### src/rtl/hazard_sched.sv
`default_nettype none
// +--------------------------------------------------------------------------+
// | hazard_sched: pipeline hazard scheduler (load-use, branch, memory wait)  |
// | Rev 1.0 - initial release                                                |
// +--------------------------------------------------------------------------+
module hazard_sched #(
  parameter int unsigned MEM_TIMEOUT = 15,
  parameter int unsigned CNT_W       = 16
) (
  input  logic             clk,
  input  logic             rst,
  input  logic             memReadEX,
  input  logic [2:0]       rdEX,
  input  logic [2:0]       r1ID,
  input  logic [2:0]       r2ID,
  input  logic             usesR2ID,
  input  logic             takenEX,
  input  logic             memReqMEM,
  input  logic             memAckMEM,
  output logic             pcWrite,
  output logic             ifidWrite,
  output logic             flushIFID,
  output logic             flushIDEX,
  output logic             pcSel,
  output logic             freeze,
  output logic             memErr,
  output logic [CNT_W-1:0] stallCycles,
  output logic [CNT_W-1:0] flushCount
);

  typedef enum logic [1:0] {
    RUN     = 2'd0,
    MEMWAIT = 2'd1,
    ERR     = 2'd2
  } state_t;

  localparam logic [8:0] c_TIMEOUT = 9'(MEM_TIMEOUT);

  state_t           state_q, state_d;
  logic [7:0]       wait_cnt_q, wait_cnt_d;
  logic [CNT_W-1:0] stall_q, stall_d;
  logic [CNT_W-1:0] flush_q, flush_d;

  logic             w_load_use;
  logic             w_mem_stall;
  logic [8:0]       w_wait_next;

  assign w_load_use  = memReadEX && (rdEX != 3'd0) &&
                       ((rdEX == r1ID) || (usesR2ID && (rdEX == r2ID)));
  assign w_mem_stall = memReqMEM && !memAckMEM;
  assign w_wait_next = {1'b0, wait_cnt_q} + 9'd1;

  always_comb begin
    pcWrite    = 1'b1;
    ifidWrite  = 1'b1;
    flushIFID  = 1'b0;
    flushIDEX  = 1'b0;
    pcSel      = 1'b0;
    freeze     = 1'b0;
    memErr     = 1'b0;
    state_d    = state_q;
    wait_cnt_d = wait_cnt_q;

    case (state_q)
      RUN: begin
        if (w_mem_stall) begin
          freeze     = 1'b1;
          pcWrite    = 1'b0;
          ifidWrite  = 1'b0;
          state_d    = MEMWAIT;
          wait_cnt_d = 8'd0;
        end else if (takenEX) begin
          // ID holds a wrong-path instruction, so any load-use hit is moot
          pcSel     = 1'b1;
          flushIFID = 1'b1;
          flushIDEX = 1'b1;
        end else if (w_load_use) begin
          pcWrite   = 1'b0;
          ifidWrite = 1'b0;
          flushIDEX = 1'b1;
        end
      end
      MEMWAIT: begin
        freeze     = 1'b1;
        pcWrite    = 1'b0;
        ifidWrite  = 1'b0;
        wait_cnt_d = w_wait_next[7:0];
        // An ack in the timeout cycle still wins over the error
        if (memAckMEM) begin
          state_d = RUN;
        end else if (w_wait_next >= c_TIMEOUT) begin
          state_d = ERR;
        end
      end
      ERR: begin
        freeze    = 1'b1;
        pcWrite   = 1'b0;
        ifidWrite = 1'b0;
        memErr    = 1'b1;
      end
      default: begin
        state_d = RUN;
      end
    endcase

    // Reset drains the pipeline with bubbles
    if (!rst) begin
      pcWrite   = 1'b0;
      ifidWrite = 1'b0;
      flushIFID = 1'b1;
      flushIDEX = 1'b1;
      pcSel     = 1'b0;
      freeze    = 1'b0;
    end
  end

  always_comb begin
    stall_d = stall_q;
    flush_d = flush_q;
    if (!pcWrite && (stall_q != {CNT_W{1'b1}})) begin
      stall_d = stall_q + CNT_W'(1);
    end
    if (flushIFID && (flush_q != {CNT_W{1'b1}})) begin
      flush_d = flush_q + CNT_W'(1);
    end
  end

  always_ff @(posedge clk) begin
    if (!rst) begin
      state_q    <= RUN;
      wait_cnt_q <= 8'd0;
      stall_q    <= '0;
      flush_q    <= '0;
    end else begin
      state_q    <= state_d;
      wait_cnt_q <= wait_cnt_d;
      stall_q    <= stall_d;
      flush_q    <= flush_d;
    end
  end

  assign stallCycles = stall_q;
  assign flushCount  = flush_q;

endmodule
`default_nettype wire

### config.mk
export PLATFORM = ihp-sg13g2
export DESIGN_NAME = hazard_sched
export DESIGN_NICKNAME = d
export VERILOG_FILES = /design/src/rtl/hazard_sched.sv
export SDC_FILE = /design/constraint.sdc
export NUM_CORES = 1
export LEC_CHECK = 0
export BUFFER_PORTS_ARGS = -buffer_cell sg13g2_buf_2
export CAP_MARGIN = 5
export CELL_PAD_IN_SITES_DETAIL_PLACEMENT = 1
export CELL_PAD_IN_SITES_GLOBAL_PLACEMENT = 2
export CORE_ASPECT_RATIO = 0.75
export CORE_UTILIZATION = 36
export DETAILED_ROUTE_END_ITERATION = 8
export PLACE_DENSITY_LB_ADDON = 0.1
export SLEW_MARGIN = 20
export SYNTH_ARGS = -nofsm -noshare
export SYNTH_HDL_FRONTEND = slang
export SYNTH_SLANG_ARGS = --single-unit
### constraint.sdc
create_clock -name clk -period 1.6 [get_ports clk]
set_input_delay 0 -clock clk [delete_from_list [all_inputs] [get_ports clk]]
set_output_delay 0 -clock clk [all_outputs]
set_load 0.05 [all_outputs]
==> results of run 1 <==
[critical path, stage by stage, from the launching register on]
cell and delay, ns:
sg13g2_dfrbpq_1 0.24, sg13g2_nand4_1 0.15, sg13g2_buf_4 0.12, sg13g2_nor4_2 0.18, sg13g2_nand2_1 0.12, sg13g2_o21ai_1 0.19, sg13g2_or3_2 0.19, sg13g2_a21oi_1 0.07
[cell usage after synthesis, types with 2 or more instances]
library cell / count
sg13g2_dfrbpq_1: 42
sg13g2_nor2_1: 40
sg13g2_a21oi_1: 28
sg13g2_o21ai_1: 18
sg13g2_nand2_1: 13
sg13g2_nand3_1: 12
sg13g2_xnor2_1: 12
sg13g2_inv_1: 10
sg13g2_nand4_1: 10
sg13g2_buf_1: 9
sg13g2_nor3_1: 9
sg13g2_xor2_1: 9
sg13g2_and2_1: 6
sg13g2_nor2b_1: 6
sg13g2_nand2b_1: 5
sg13g2_nor4_1: 5
sg13g2_a22oi_1: 4
sg13g2_and3_1: 4
sg13g2_nand3b_1: 4
sg13g2_or3_1: 4
sg13g2_mux2_1: 3
sg13g2_nor4_2: 3
sg13g2_or2_1: 3
sg13g2_or3_2: 3
sg13g2_a21o_1: 2
sg13g2_and4_1: 2
sg13g2_buf_2: 2
sg13g2_buf_4: 2
sg13g2_nor2_2: 2
sg13g2_nor3_2: 2
[report_power, final]
group | internal, uW | switching, uW
Clock | 218 | 259
Combinational | 79.4 | 169
Sequential | 1450 | 24.0
[sequential cells by signal (all words and copies together), names as in the netlist]
register and count:
stallCycles 16, wait_cnt_q 8, flushCount 16, state_q 2
[through the flow]
stage	total power, uW	cell area [um2]	setup slack (ns)
floorplan	1670	4640	0.174
global placement	1730	5100	0.213
detailed placement	1740	5100	0.163
CTS	2220	5290	0.152
global route	2300	5310	0.0577
finish	2200	5310	0.209
[what timing repair did]
item / in CTS / in global routing
setup buffers: 0 / 1
hold buffers: 2 / 0
hold endpoints to repair: 3 / 0
endpoints found under the setup margin: 0 / 1
[final cells by class]
cell class	instances	area (um2)
fill	835	6140
multi-input combinational	209	2110
timing repair buffer	68	619
inverter	10	54.4
clock buffer	9	131
tie	42	305
clock inverter	6	32.7
sequential	42	2060
[cells by family (layout without fill, tap and decap cells)]
logic type,Yosys count,in the layout,share of synthesized area
flops,42,42,0.474
xor+xnor,21,21,0.0702
mux,3,3,0.0125
compound gates,52,52,0.112
buf+inv,23,93,0.0384
other cells,1,42,0.00167
simple gates,133,133,0.291
[per-layer routing]
metal,wire (um),up-vias,track usage
Metal1,-,1161,-
Metal2,4930,934,0.149
Metal3,3740,14,0.0940
Metal4,57,0,0
Metal5,0,-,0
[path summary, 6_finish.rpt]
| kind | depth (start not counted) | endpoint | from | slack (ns) |
|---|---|---|---|---|
| min | 6 | stallCycles[14] | memReadEX | 0.29 |
| min reg2reg | 2 | stallCycles[14] | stallCycles[14] | 0.31 |
| max reg2reg | 7 | stallCycles[2] | stallCycles[0] | 0.21 |
| max | 7 | stallCycles[2] | stallCycles[0] | 0.21 |
[placed cells by master (no fill, tap or decap), drive strengths merged, types with 3 or more instances in the layout]
cell    synthesis  layout
a21oi          28      28
nor3           11      11
xnor2          12      12
or3             7       7
nor2b           6       6
and3            4       4
xor2            9       9
nor2           42      42
a22oi           4       4
dfrbpq         42      42
buf            13      75
and2            6       6
or2             3       3
nand2          13      13
nand3b          4       4
inv            10      16
nand3          12      12
mux2            3       3
tiehi           1      42
o21ai          18      18
nand4          10      10
nor4            8       8
nand2b          5       5
==> results.txt, run 1 <==
Run status -> complete, no violations
DR vias -> 2109
Sequential area share after synthesis -> 0.474
Post-detailed-route DRC marker count -> 0
Sum of negative setup slack -> 0 ns
Global-route wire length before repair -> 14500 um
Worst path arrival time -> 1.50 ns
Utilization after layout -> 0.464
Maximum number of buffers from clock root to sink -> 2
Die W -> 162 um
Core ar. -> 11500 um2
Worst-Margin Slew -> 0.388 ns
Final hold violations -> 0
Area growth from synthesis to layout -> 22.3%
Max-slew violation count -> 0
Antenna violations before repair -> 0
Fin crit period -> 1.39 ns
Via count of the first global-routing pass -> 2302
Most area-hungry cell type in the Yosys netlist -> sg13g2_dfrbpq_1
Number of nets still failing antenna checks after routing -> 0
Total routing usage reported by global routing -> 0.0592
Type of the setup path with the least slack -> reg2reg
P per Cell Area -> 414 nW/um2
Antenna diode instance count -> 0
Clock tree from TritonCTS -> built
Pin count of the biggest net entering global routing -> 9
Row count -> 24
Worst voltage drop across the vdd grid -> 3.87 mV
Predominant post-synthesis flop cell -> sg13g2_dfrbpq_1
Placed insts -> 368
Post-cts gate resize count -> 0
Finished Layout Cells -> 386
Final clock period utilization by the worst path -> 0.870
Skew final -> 0.00614 ns
Number of library cell types mapped by synthesis -> 31
Wire length per cell -> 22.6 um
Clock root cell -> sg13g2_buf_4
Worst-case headroom to the max-slew limit -> 0.845
Synth warnings -> 1
Count of clock tree sinks -> 42
Tapcells -> 0
Clock buffers created by TritonCTS -> 9
Post-detailed-route via-to-cell ratio -> 5.46
Post-synth design cell area -> 4340 um2
Unrepaired setup endpoints after global routing -> false
Number of max-fanout violations in the final report -> 0
Total length of routed wires -> 8730 um
Post-Synthesis Cells -> 275
Maximum net fanout on the critical path -> 8
Data required, critical path -> 1.71 ns
Clock-pin transition on the worst setup and hold timing paths -> 0.05 ns
Number of search-and-repair iterations in the first detailed-routing pass -> 4
Yosys reg bits -> 42
Number of buffers added on ports -> 54
Type of element capturing the critical path -> flip-flop
Initial Util -> 0.379
Achievable Freq -> 719 MHz
Die ar. -> 21100 um2
Leakage power total -> 0.366 uW
H-tree lvl count -> 3
Hold WC Path Type -> in2reg
Post-Route Hold Slack -> 0.287 ns
Mean Syn Cell Area -> 15.8 um2
Num ports -> 55
Largest cells by area after synthesis -> sg13g2_dfrbpq_1, sg13g2_nor2_1, sg13g2_a21oi_1
Critical Path Start Type -> flip-flop
Area fraction of the dominant cell type after synthesis -> 0.474
DRT iter0 DRCs -> 144
Total overflow reported by the global router -> 0
Clock latency on the worst-skew pair -> 0.23 ns
Detailed placement HPWL -> 6970 um
Net total in the final layout -> 398
Reported max-cap violation count -> 0
Height of the chip -> 130 um
Setup-violating endpoint count in the final report -> 0
Share of final-layout standard cells stronger than drive strength 1 -> 0.194
Final estimated routing congestion in global placement -> 0.478
No activity file was read; power rests on OpenSTA's default activity.
==> inputs of run 2 (changes only) <==
--- a/config.mk
+++ b/config.mk
@@ -5,12 +5,13 @@
 export SDC_FILE = /design/constraint.sdc
 export NUM_CORES = 1
 export LEC_CHECK = 0
+export ABC_AREA = 1
 export BUFFER_PORTS_ARGS = -buffer_cell sg13g2_buf_2
 export CAP_MARGIN = 5
 export CELL_PAD_IN_SITES_DETAIL_PLACEMENT = 1
 export CELL_PAD_IN_SITES_GLOBAL_PLACEMENT = 2
 export CORE_ASPECT_RATIO = 0.75
-export CORE_UTILIZATION = 36
+export CORE_UTILIZATION = 35
 export DETAILED_ROUTE_END_ITERATION = 8
 export PLACE_DENSITY_LB_ADDON = 0.1
 export SLEW_MARGIN = 20
==> results.txt, run 2 <==
Wire length per cell -> 21.7 um
Final estimated routing congestion in global placement -> 0.483
Num ports -> 55
Clock latency on the worst-skew pair -> 0.23 ns
Antenna diode instance count -> 0
Post-detailed-route DRC marker count -> 0
Critical path cell sequence -> inv_1 -> nor3_2 -> nand4_1 -> nor3_2 -> nand4_1 -> nor3_2 -> nand3_1 -> buf_4 -> buf_8 -> nand3_1 -> nand2_1 -> nor2b_1
Type of element capturing the critical path -> flip-flop
Synth warnings -> 1
Net total in the final layout -> 484
Design Area, Final -> 6010 um2
Skew final -> 0.00669 ns
Total overflow reported by the global router -> 0
Leakage power total -> 0.369 uW
R2R cell count -> 12
Worst path arrival time -> 1.70 ns
Achievable Freq -> 628 MHz
Flop2flop setup slack -> 0.009 ns
Post-Synthesis Cells -> 318
Most frequent CP cell -> sg13g2_nor3_2
Clock buffers created by TritonCTS -> 9
Hold WC Path Type -> in2reg
Die W -> 166 um
Total routing usage reported by global routing -> 0.0634
Placed insts -> 428
Number of search-and-repair iterations in the first detailed-routing pass -> 4
Pin count of the biggest net entering global routing -> 9
Type of the setup path with the least slack -> reg2reg
Predominant post-synthesis flop cell -> sg13g2_dfrbpq_1
Worst-Margin Slew -> 0.260 ns
Detailed placement HPWL -> 7760 um
Height of the chip -> 133 um
DR vias -> 2377
Global-route wire length before repair -> 15900 um
Critical Path Start Type -> flip-flop
Post-Route Hold Slack -> 0.0556 ns
DRT iter0 DRCs -> 67
Largest cells by area after synthesis -> sg13g2_dfrbpq_1, sg13g2_nand2_1, sg13g2_a21oi_1
Area growth from synthesis to layout -> 34.2%
Mean Syn Cell Area -> 14.1 um2
Run status -> complete, no violations
Leading cell type by number of instances after synthesis -> sg13g2_nand2_1
Critical path's largest stage delay -> 0.19 ns
Reported max-cap violation count -> 0
H-tree lvl count -> 3
Worst-case setup slack after placement -> -0.0745 ns
Cell area after placement -> 5340 um2
Most area-hungry cell type in the Yosys netlist -> sg13g2_dfrbpq_1
Startpoint of the worst register-to-register path -> flushCount[2]
Row count -> 25
Worst Hold Path EP -> state_q[1]
Setup-violating endpoint count in the final report -> 0
Instance count along the most critical hold path -> 5
Post-synth design cell area -> 4480 um2
Launch instance of the worst min-delay path -> memAckMEM
Number of nets still failing antenna checks after routing -> 0
Sequential area share after synthesis -> 0.459
Count of clock tree sinks -> 42
Core ar. -> 12300 um2
Final hold violations -> 0
Total design power -> 2330 uW
Max-slew violation count -> 0
Tapcells -> 0
Maximum net fanout on the critical path -> 8
Number of buffers added on ports -> 54
Final clock period utilization by the worst path -> 0.994
Number of library cell types mapped by synthesis -> 26
Yosys reg bits -> 42
Worst-case headroom to the max-slew limit -> 0.896
Library cell contributing the largest single delay on the critical path -> sg13g2_dfrbpq_2
Endpoint of the worst-slack reg-to-reg timing path -> flushCount[7]
Total length of routed wires -> 10200 um
Initial Util -> 0.364
Via count of the first global-routing pass -> 2570
Data required, critical path -> 1.71 ns
Number of max-fanout violations in the final report -> 0
Post-detailed-route via-to-cell ratio -> 5.03
Share of final-layout standard cells stronger than drive strength 1 -> 0.300
Die ar. -> 22000 um2
Clock-pin transition on the worst setup and hold timing paths -> 0.05 ns
Top cell types by occurrence after synthesis -> sg13g2_nand2_1, sg13g2_dfrbpq_1, sg13g2_nor2_1
Most frequent cells in the layout -> sg13g2_buf_2, sg13g2_inv_1, sg13g2_tiehi
Fin crit period -> 1.59 ns
Worst Slack Setup Final -> 0.00880 ns
Most common cell after layout, fill and taps aside -> sg13g2_buf_2
P per Cell Area -> 388 nW/um2
Unrepaired setup endpoints after global routing -> true
Maximum number of buffers from clock root to sink -> 2
Finished Layout Cells -> 473
Clock root cell -> sg13g2_buf_4
Clock tree from TritonCTS -> built
Worst voltage drop across the vdd grid -> 3.83 mV
Antenna violations before repair -> 0
Area fraction of the dominant cell type after synthesis -> 0.459
## run 2: where the power goes
part	internal, uW	switching (uW)	total [uW]
logic	107	240	347
registers	1470	19.2	1490
clock network	225	271	496
## run 2: how the worst max path moves through the flow
stage	start	endpoint	slack (ns)
after floorplan	stallCycles[1]	stallCycles[6]	0.04
after detailed placement	stallCycles[1]	stallCycles[12]	-0.07
final	flushCount[2]	flushCount[7]	0.009
after global routing	stallCycles[2]	stallCycles[0]	-0.12
after CTS	stallCycles[0]	stallCycles[7]	-0.05
after global placement	flushCount[0]	flushCount[10]	-0.01
## run 2: repair_timing
action | 4_1_cts | 5_1_grt
pin swaps | 6 | 11
resized for setup | 6 | 49
setup buffers | 16 | 15
hold buffers | 1 | 0
endpoints found under the setup margin | 18 | 33
hold endpoints to repair | 1 | 0
## run 2: routing by layer
metal   share of wire  wire length [um]  up-vias  GRT usage
Metal3           0.45              4600        9      0.105
Metal4         0.0033                34        0          0
Metal1              -                 -     1312          -
Metal5              0                 0        -          0
Metal2           0.55              5610     1056      0.154
## run 2: metrics by stage
stage	setup TNS [ns]	util
6_report	0	0.489
5_1_grt	-2.61	0.489
4_1_cts	-0.397	0.462
3_5_place_dp	-0.436	0.434
3_3_place_gp	-0.0210	0.434
2_1_floorplan	0	-
## run 2: critical path: cells and delay by family, from the launching register on
| kind | cells | cell delay (ns) |
|---|---|---|
| buffers and inverters | 3 | 0.26 |
| DFF | 1 | 0.19 |
| and+or+nand+nor | 9 | 1.00 |
## run 2: area by class of cell
cell class	count	area (um2)
Fill cell	913	6280
Multi-Input combinational cell	224	2190
Sequential cell	42	2070
Timing Repair Buffer	107	1030
Tie cell	42	305
Inverter	42	247
Clock buffer	10	138
Clock inverter	6	32.7
## run 2: logic make-up after synthesis
group           after synthesis  synth area share
xor+xnor                     17            0.0551
other cells                   1           0.00162
simple gates                167             0.316
compound gates               40            0.0823
flops                        42             0.459
buf+inv                      51            0.0859
==> inputs of run 3 (changes only) <==
--- a/config.mk
+++ b/config.mk
@@ -11,7 +11,7 @@
 export CELL_PAD_IN_SITES_DETAIL_PLACEMENT = 1
 export CELL_PAD_IN_SITES_GLOBAL_PLACEMENT = 2
 export CORE_ASPECT_RATIO = 0.75
-export CORE_UTILIZATION = 35
+export CORE_UTILIZATION = 31
 export DETAILED_ROUTE_END_ITERATION = 8
 export PLACE_DENSITY_LB_ADDON = 0.1
 export SLEW_MARGIN = 20
==> constraint.sdc (replaced) <==
create_clock -name clk -period 1.4 [get_ports clk]
set_input_delay 0 -clock clk [delete_from_list [all_inputs] [get_ports clk]]
set_output_delay 0 -clock clk [all_outputs]
set_load 0.005 [all_outputs]
==> results.txt, run 3 (synthesized netlist as in run 2, its figures left out) <==
Type of element capturing the critical path -> flip-flop
Post-detailed-route via-to-cell ratio -> 4.87
Reported max-cap violation count -> 0
Violations in the final reports -> negative setup slack
Total overflow reported by the global router -> 0
H-tree lvl count -> 3
Unrepaired setup endpoints after global routing -> true
Via count of the first global-routing pass -> 2748
Worst voltage drop across the vdd grid -> 4.79 mV
Max-slew violation count -> 0
Antenna violations before repair -> 0
Height of the chip -> 139 um
Antenna diode instance count -> 0
Count of clock tree sinks -> 42
Clock latency on the worst-skew pair -> 0.24 ns
Total length of routed wires -> 10200 um
Achievable Freq -> 598 MHz
Net total in the final layout -> 509
Worst-Margin Slew -> 0.209 ns
Number of nets still failing antenna checks after routing -> 0
Post-detailed-route DRC marker count -> 0
Row count -> 27
Fin crit period -> 1.67 ns
P per Cell Area -> 415 nW/um2
Worst-case headroom to the max-slew limit -> 0.917
Num ports -> 55
Worst Hold Path EP -> state_q[1]
Pin count of the biggest net entering global routing -> 9
Maximum net fanout on the critical path -> 8
Total routing usage reported by global routing -> 0.0592
Number of max-fanout violations in the final report -> 0
Critical Path Start Type -> flip-flop
Clock tree from TritonCTS -> built
Hold WC Path Type -> in2reg
Launch instance of the worst min-delay path -> memAckMEM
DRT iter0 DRCs -> 65
Tapcells -> 0
Clock-pin transition on the worst setup and hold timing paths -> 0.05 ns
Post-Route Hold Slack -> 0.0657 ns
Final hold violations -> 0
Most frequent cells in the layout -> sg13g2_buf_1, sg13g2_buf_2, sg13g2_inv_1, sg13g2_tiehi, sg13g2_nand2_1
Global-route wire length before repair -> 16400 um
Area growth from synthesis to layout -> 39.0%
Skew final -> 0.00998 ns
Instance count along the most critical hold path -> 5
R2R cell count -> 13
Clock buffers created by TritonCTS -> 9
Core ar. -> 14100 um2
Data required, critical path -> 1.51 ns
Run status -> finished, violations left
Leakage power total -> 0.471 uW
Worst path arrival time -> 1.78 ns
Detailed placement HPWL -> 7990 um
Type of the setup path with the least slack -> reg2reg
Initial Util -> 0.317
Maximum number of buffers from clock root to sink -> 2
Die ar. -> 24200 um2
Final estimated routing congestion in global placement -> 0.471
DR vias -> 2418
Final clock period utilization by the worst path -> 1.19
Number of search-and-repair iterations in the first detailed-routing pass -> 4
Clock root cell -> sg13g2_buf_4
Number of buffers added on ports -> 54
Startpoint of the worst register-to-register path -> flushCount[1]
Most common cell after layout, fill and taps aside -> sg13g2_buf_1
Share of final-layout standard cells stronger than drive strength 1 -> 0.304
Setup-violating endpoint count in the final report -> 32
Worst Slack Setup Final -> -0.272 ns
Wire length per cell -> 20.5 um
Total design power -> 2580 uW
Flop2flop setup slack -> -0.27 ns
Die W -> 174 um
Endpoint of the worst-slack reg-to-reg timing path -> flushCount[2]
==> run 3: changes by cell type in the layout (fill, tap and decap cells not counted), moves of 3 or more <==
cell and delta:
sg13g2_a21oi_1 -3, sg13g2_a21oi_2 +3, sg13g2_buf_1 +21, sg13g2_buf_2 +3, sg13g2_nor2_1 -4, sg13g2_nor2_2 +4
==> run 3: metrics by stage <==
stage                util  setup TNS, ns  setup WS, ns  cells  area [um2]
detailed placement  0.397          -6.34        -0.275    456        5600
global route        0.441         -11.73        -0.412    497        6220
CTS                 0.431          -6.71        -0.296    494        6090
global placement    0.397          -4.12        -0.269    456        5600
floorplan               -         -0.500       -0.0481    359        4800
finish              0.441          -6.69        -0.272    497        6220
==> run 3: report_power, final <==
group	switching, uW	internal, uW	total, uW
logic	197	134	331
registers	17.5	1680	1690
clock network	306	250	556
==> run 3: layout make-up <==
type	instances	area [um2]
tie cells	42	305
fillers	1049	7890
clock buffers	9	131
multi-input cells	224	2220
inverters	42	240
clock inverters	6	32.7
flip-flops and latches	42	2070
repair buffers	132	1220
==> run 3: what timing repair did <==
item | in CTS | in global routing
endpoints found under the setup margin | 32 | 36
setup buffers | 48 | 7
hold endpoints to repair | 4 | 0
gates resized for setup | 35 | 23
pin swaps | 8 | 7
hold buffers | 1 | 0
==> run 3: worst max-delay path: stages (launching register included) <==
cell and delay, ns:
sg13g2_dfrbpq_2 0.20, sg13g2_nand2_2 0.06, sg13g2_nor3_2 0.10, sg13g2_nand4_1 0.15, sg13g2_buf_1 0.11, sg13g2_nor3_2 0.10, sg13g2_nand4_1 0.18, sg13g2_nor3_2 0.12
sg13g2_nand3_1 0.14, sg13g2_buf_8 0.12, sg13g2_nand2_2 0.06, sg13g2_buf_8 0.09, sg13g2_nand2_2 0.05, sg13g2_a21oi_2 0.06
==> run 3: per-layer routing <==
layer	routed length, um	track usage
Metal4	44	0
Metal3	4810	0.102
Metal5	0	0
Metal2	5330	0.138
==> run 3: how the worst max path moves through the flow <==
stage                    from              to  slack (ns)  depth (start not counted)
2_1_floorplan  stallCycles[1]  stallCycles[6]       -0.05                         11
3_3_place_gp   stallCycles[0]  stallCycles[8]       -0.27                         12
3_5_place_dp   stallCycles[0]  stallCycles[7]       -0.27                         12
4_1_cts        stallCycles[0]  stallCycles[7]       -0.30                         12
5_1_grt        stallCycles[0]  stallCycles[2]       -0.41                         13
6_report        flushCount[1]   flushCount[2]       -0.27                         13
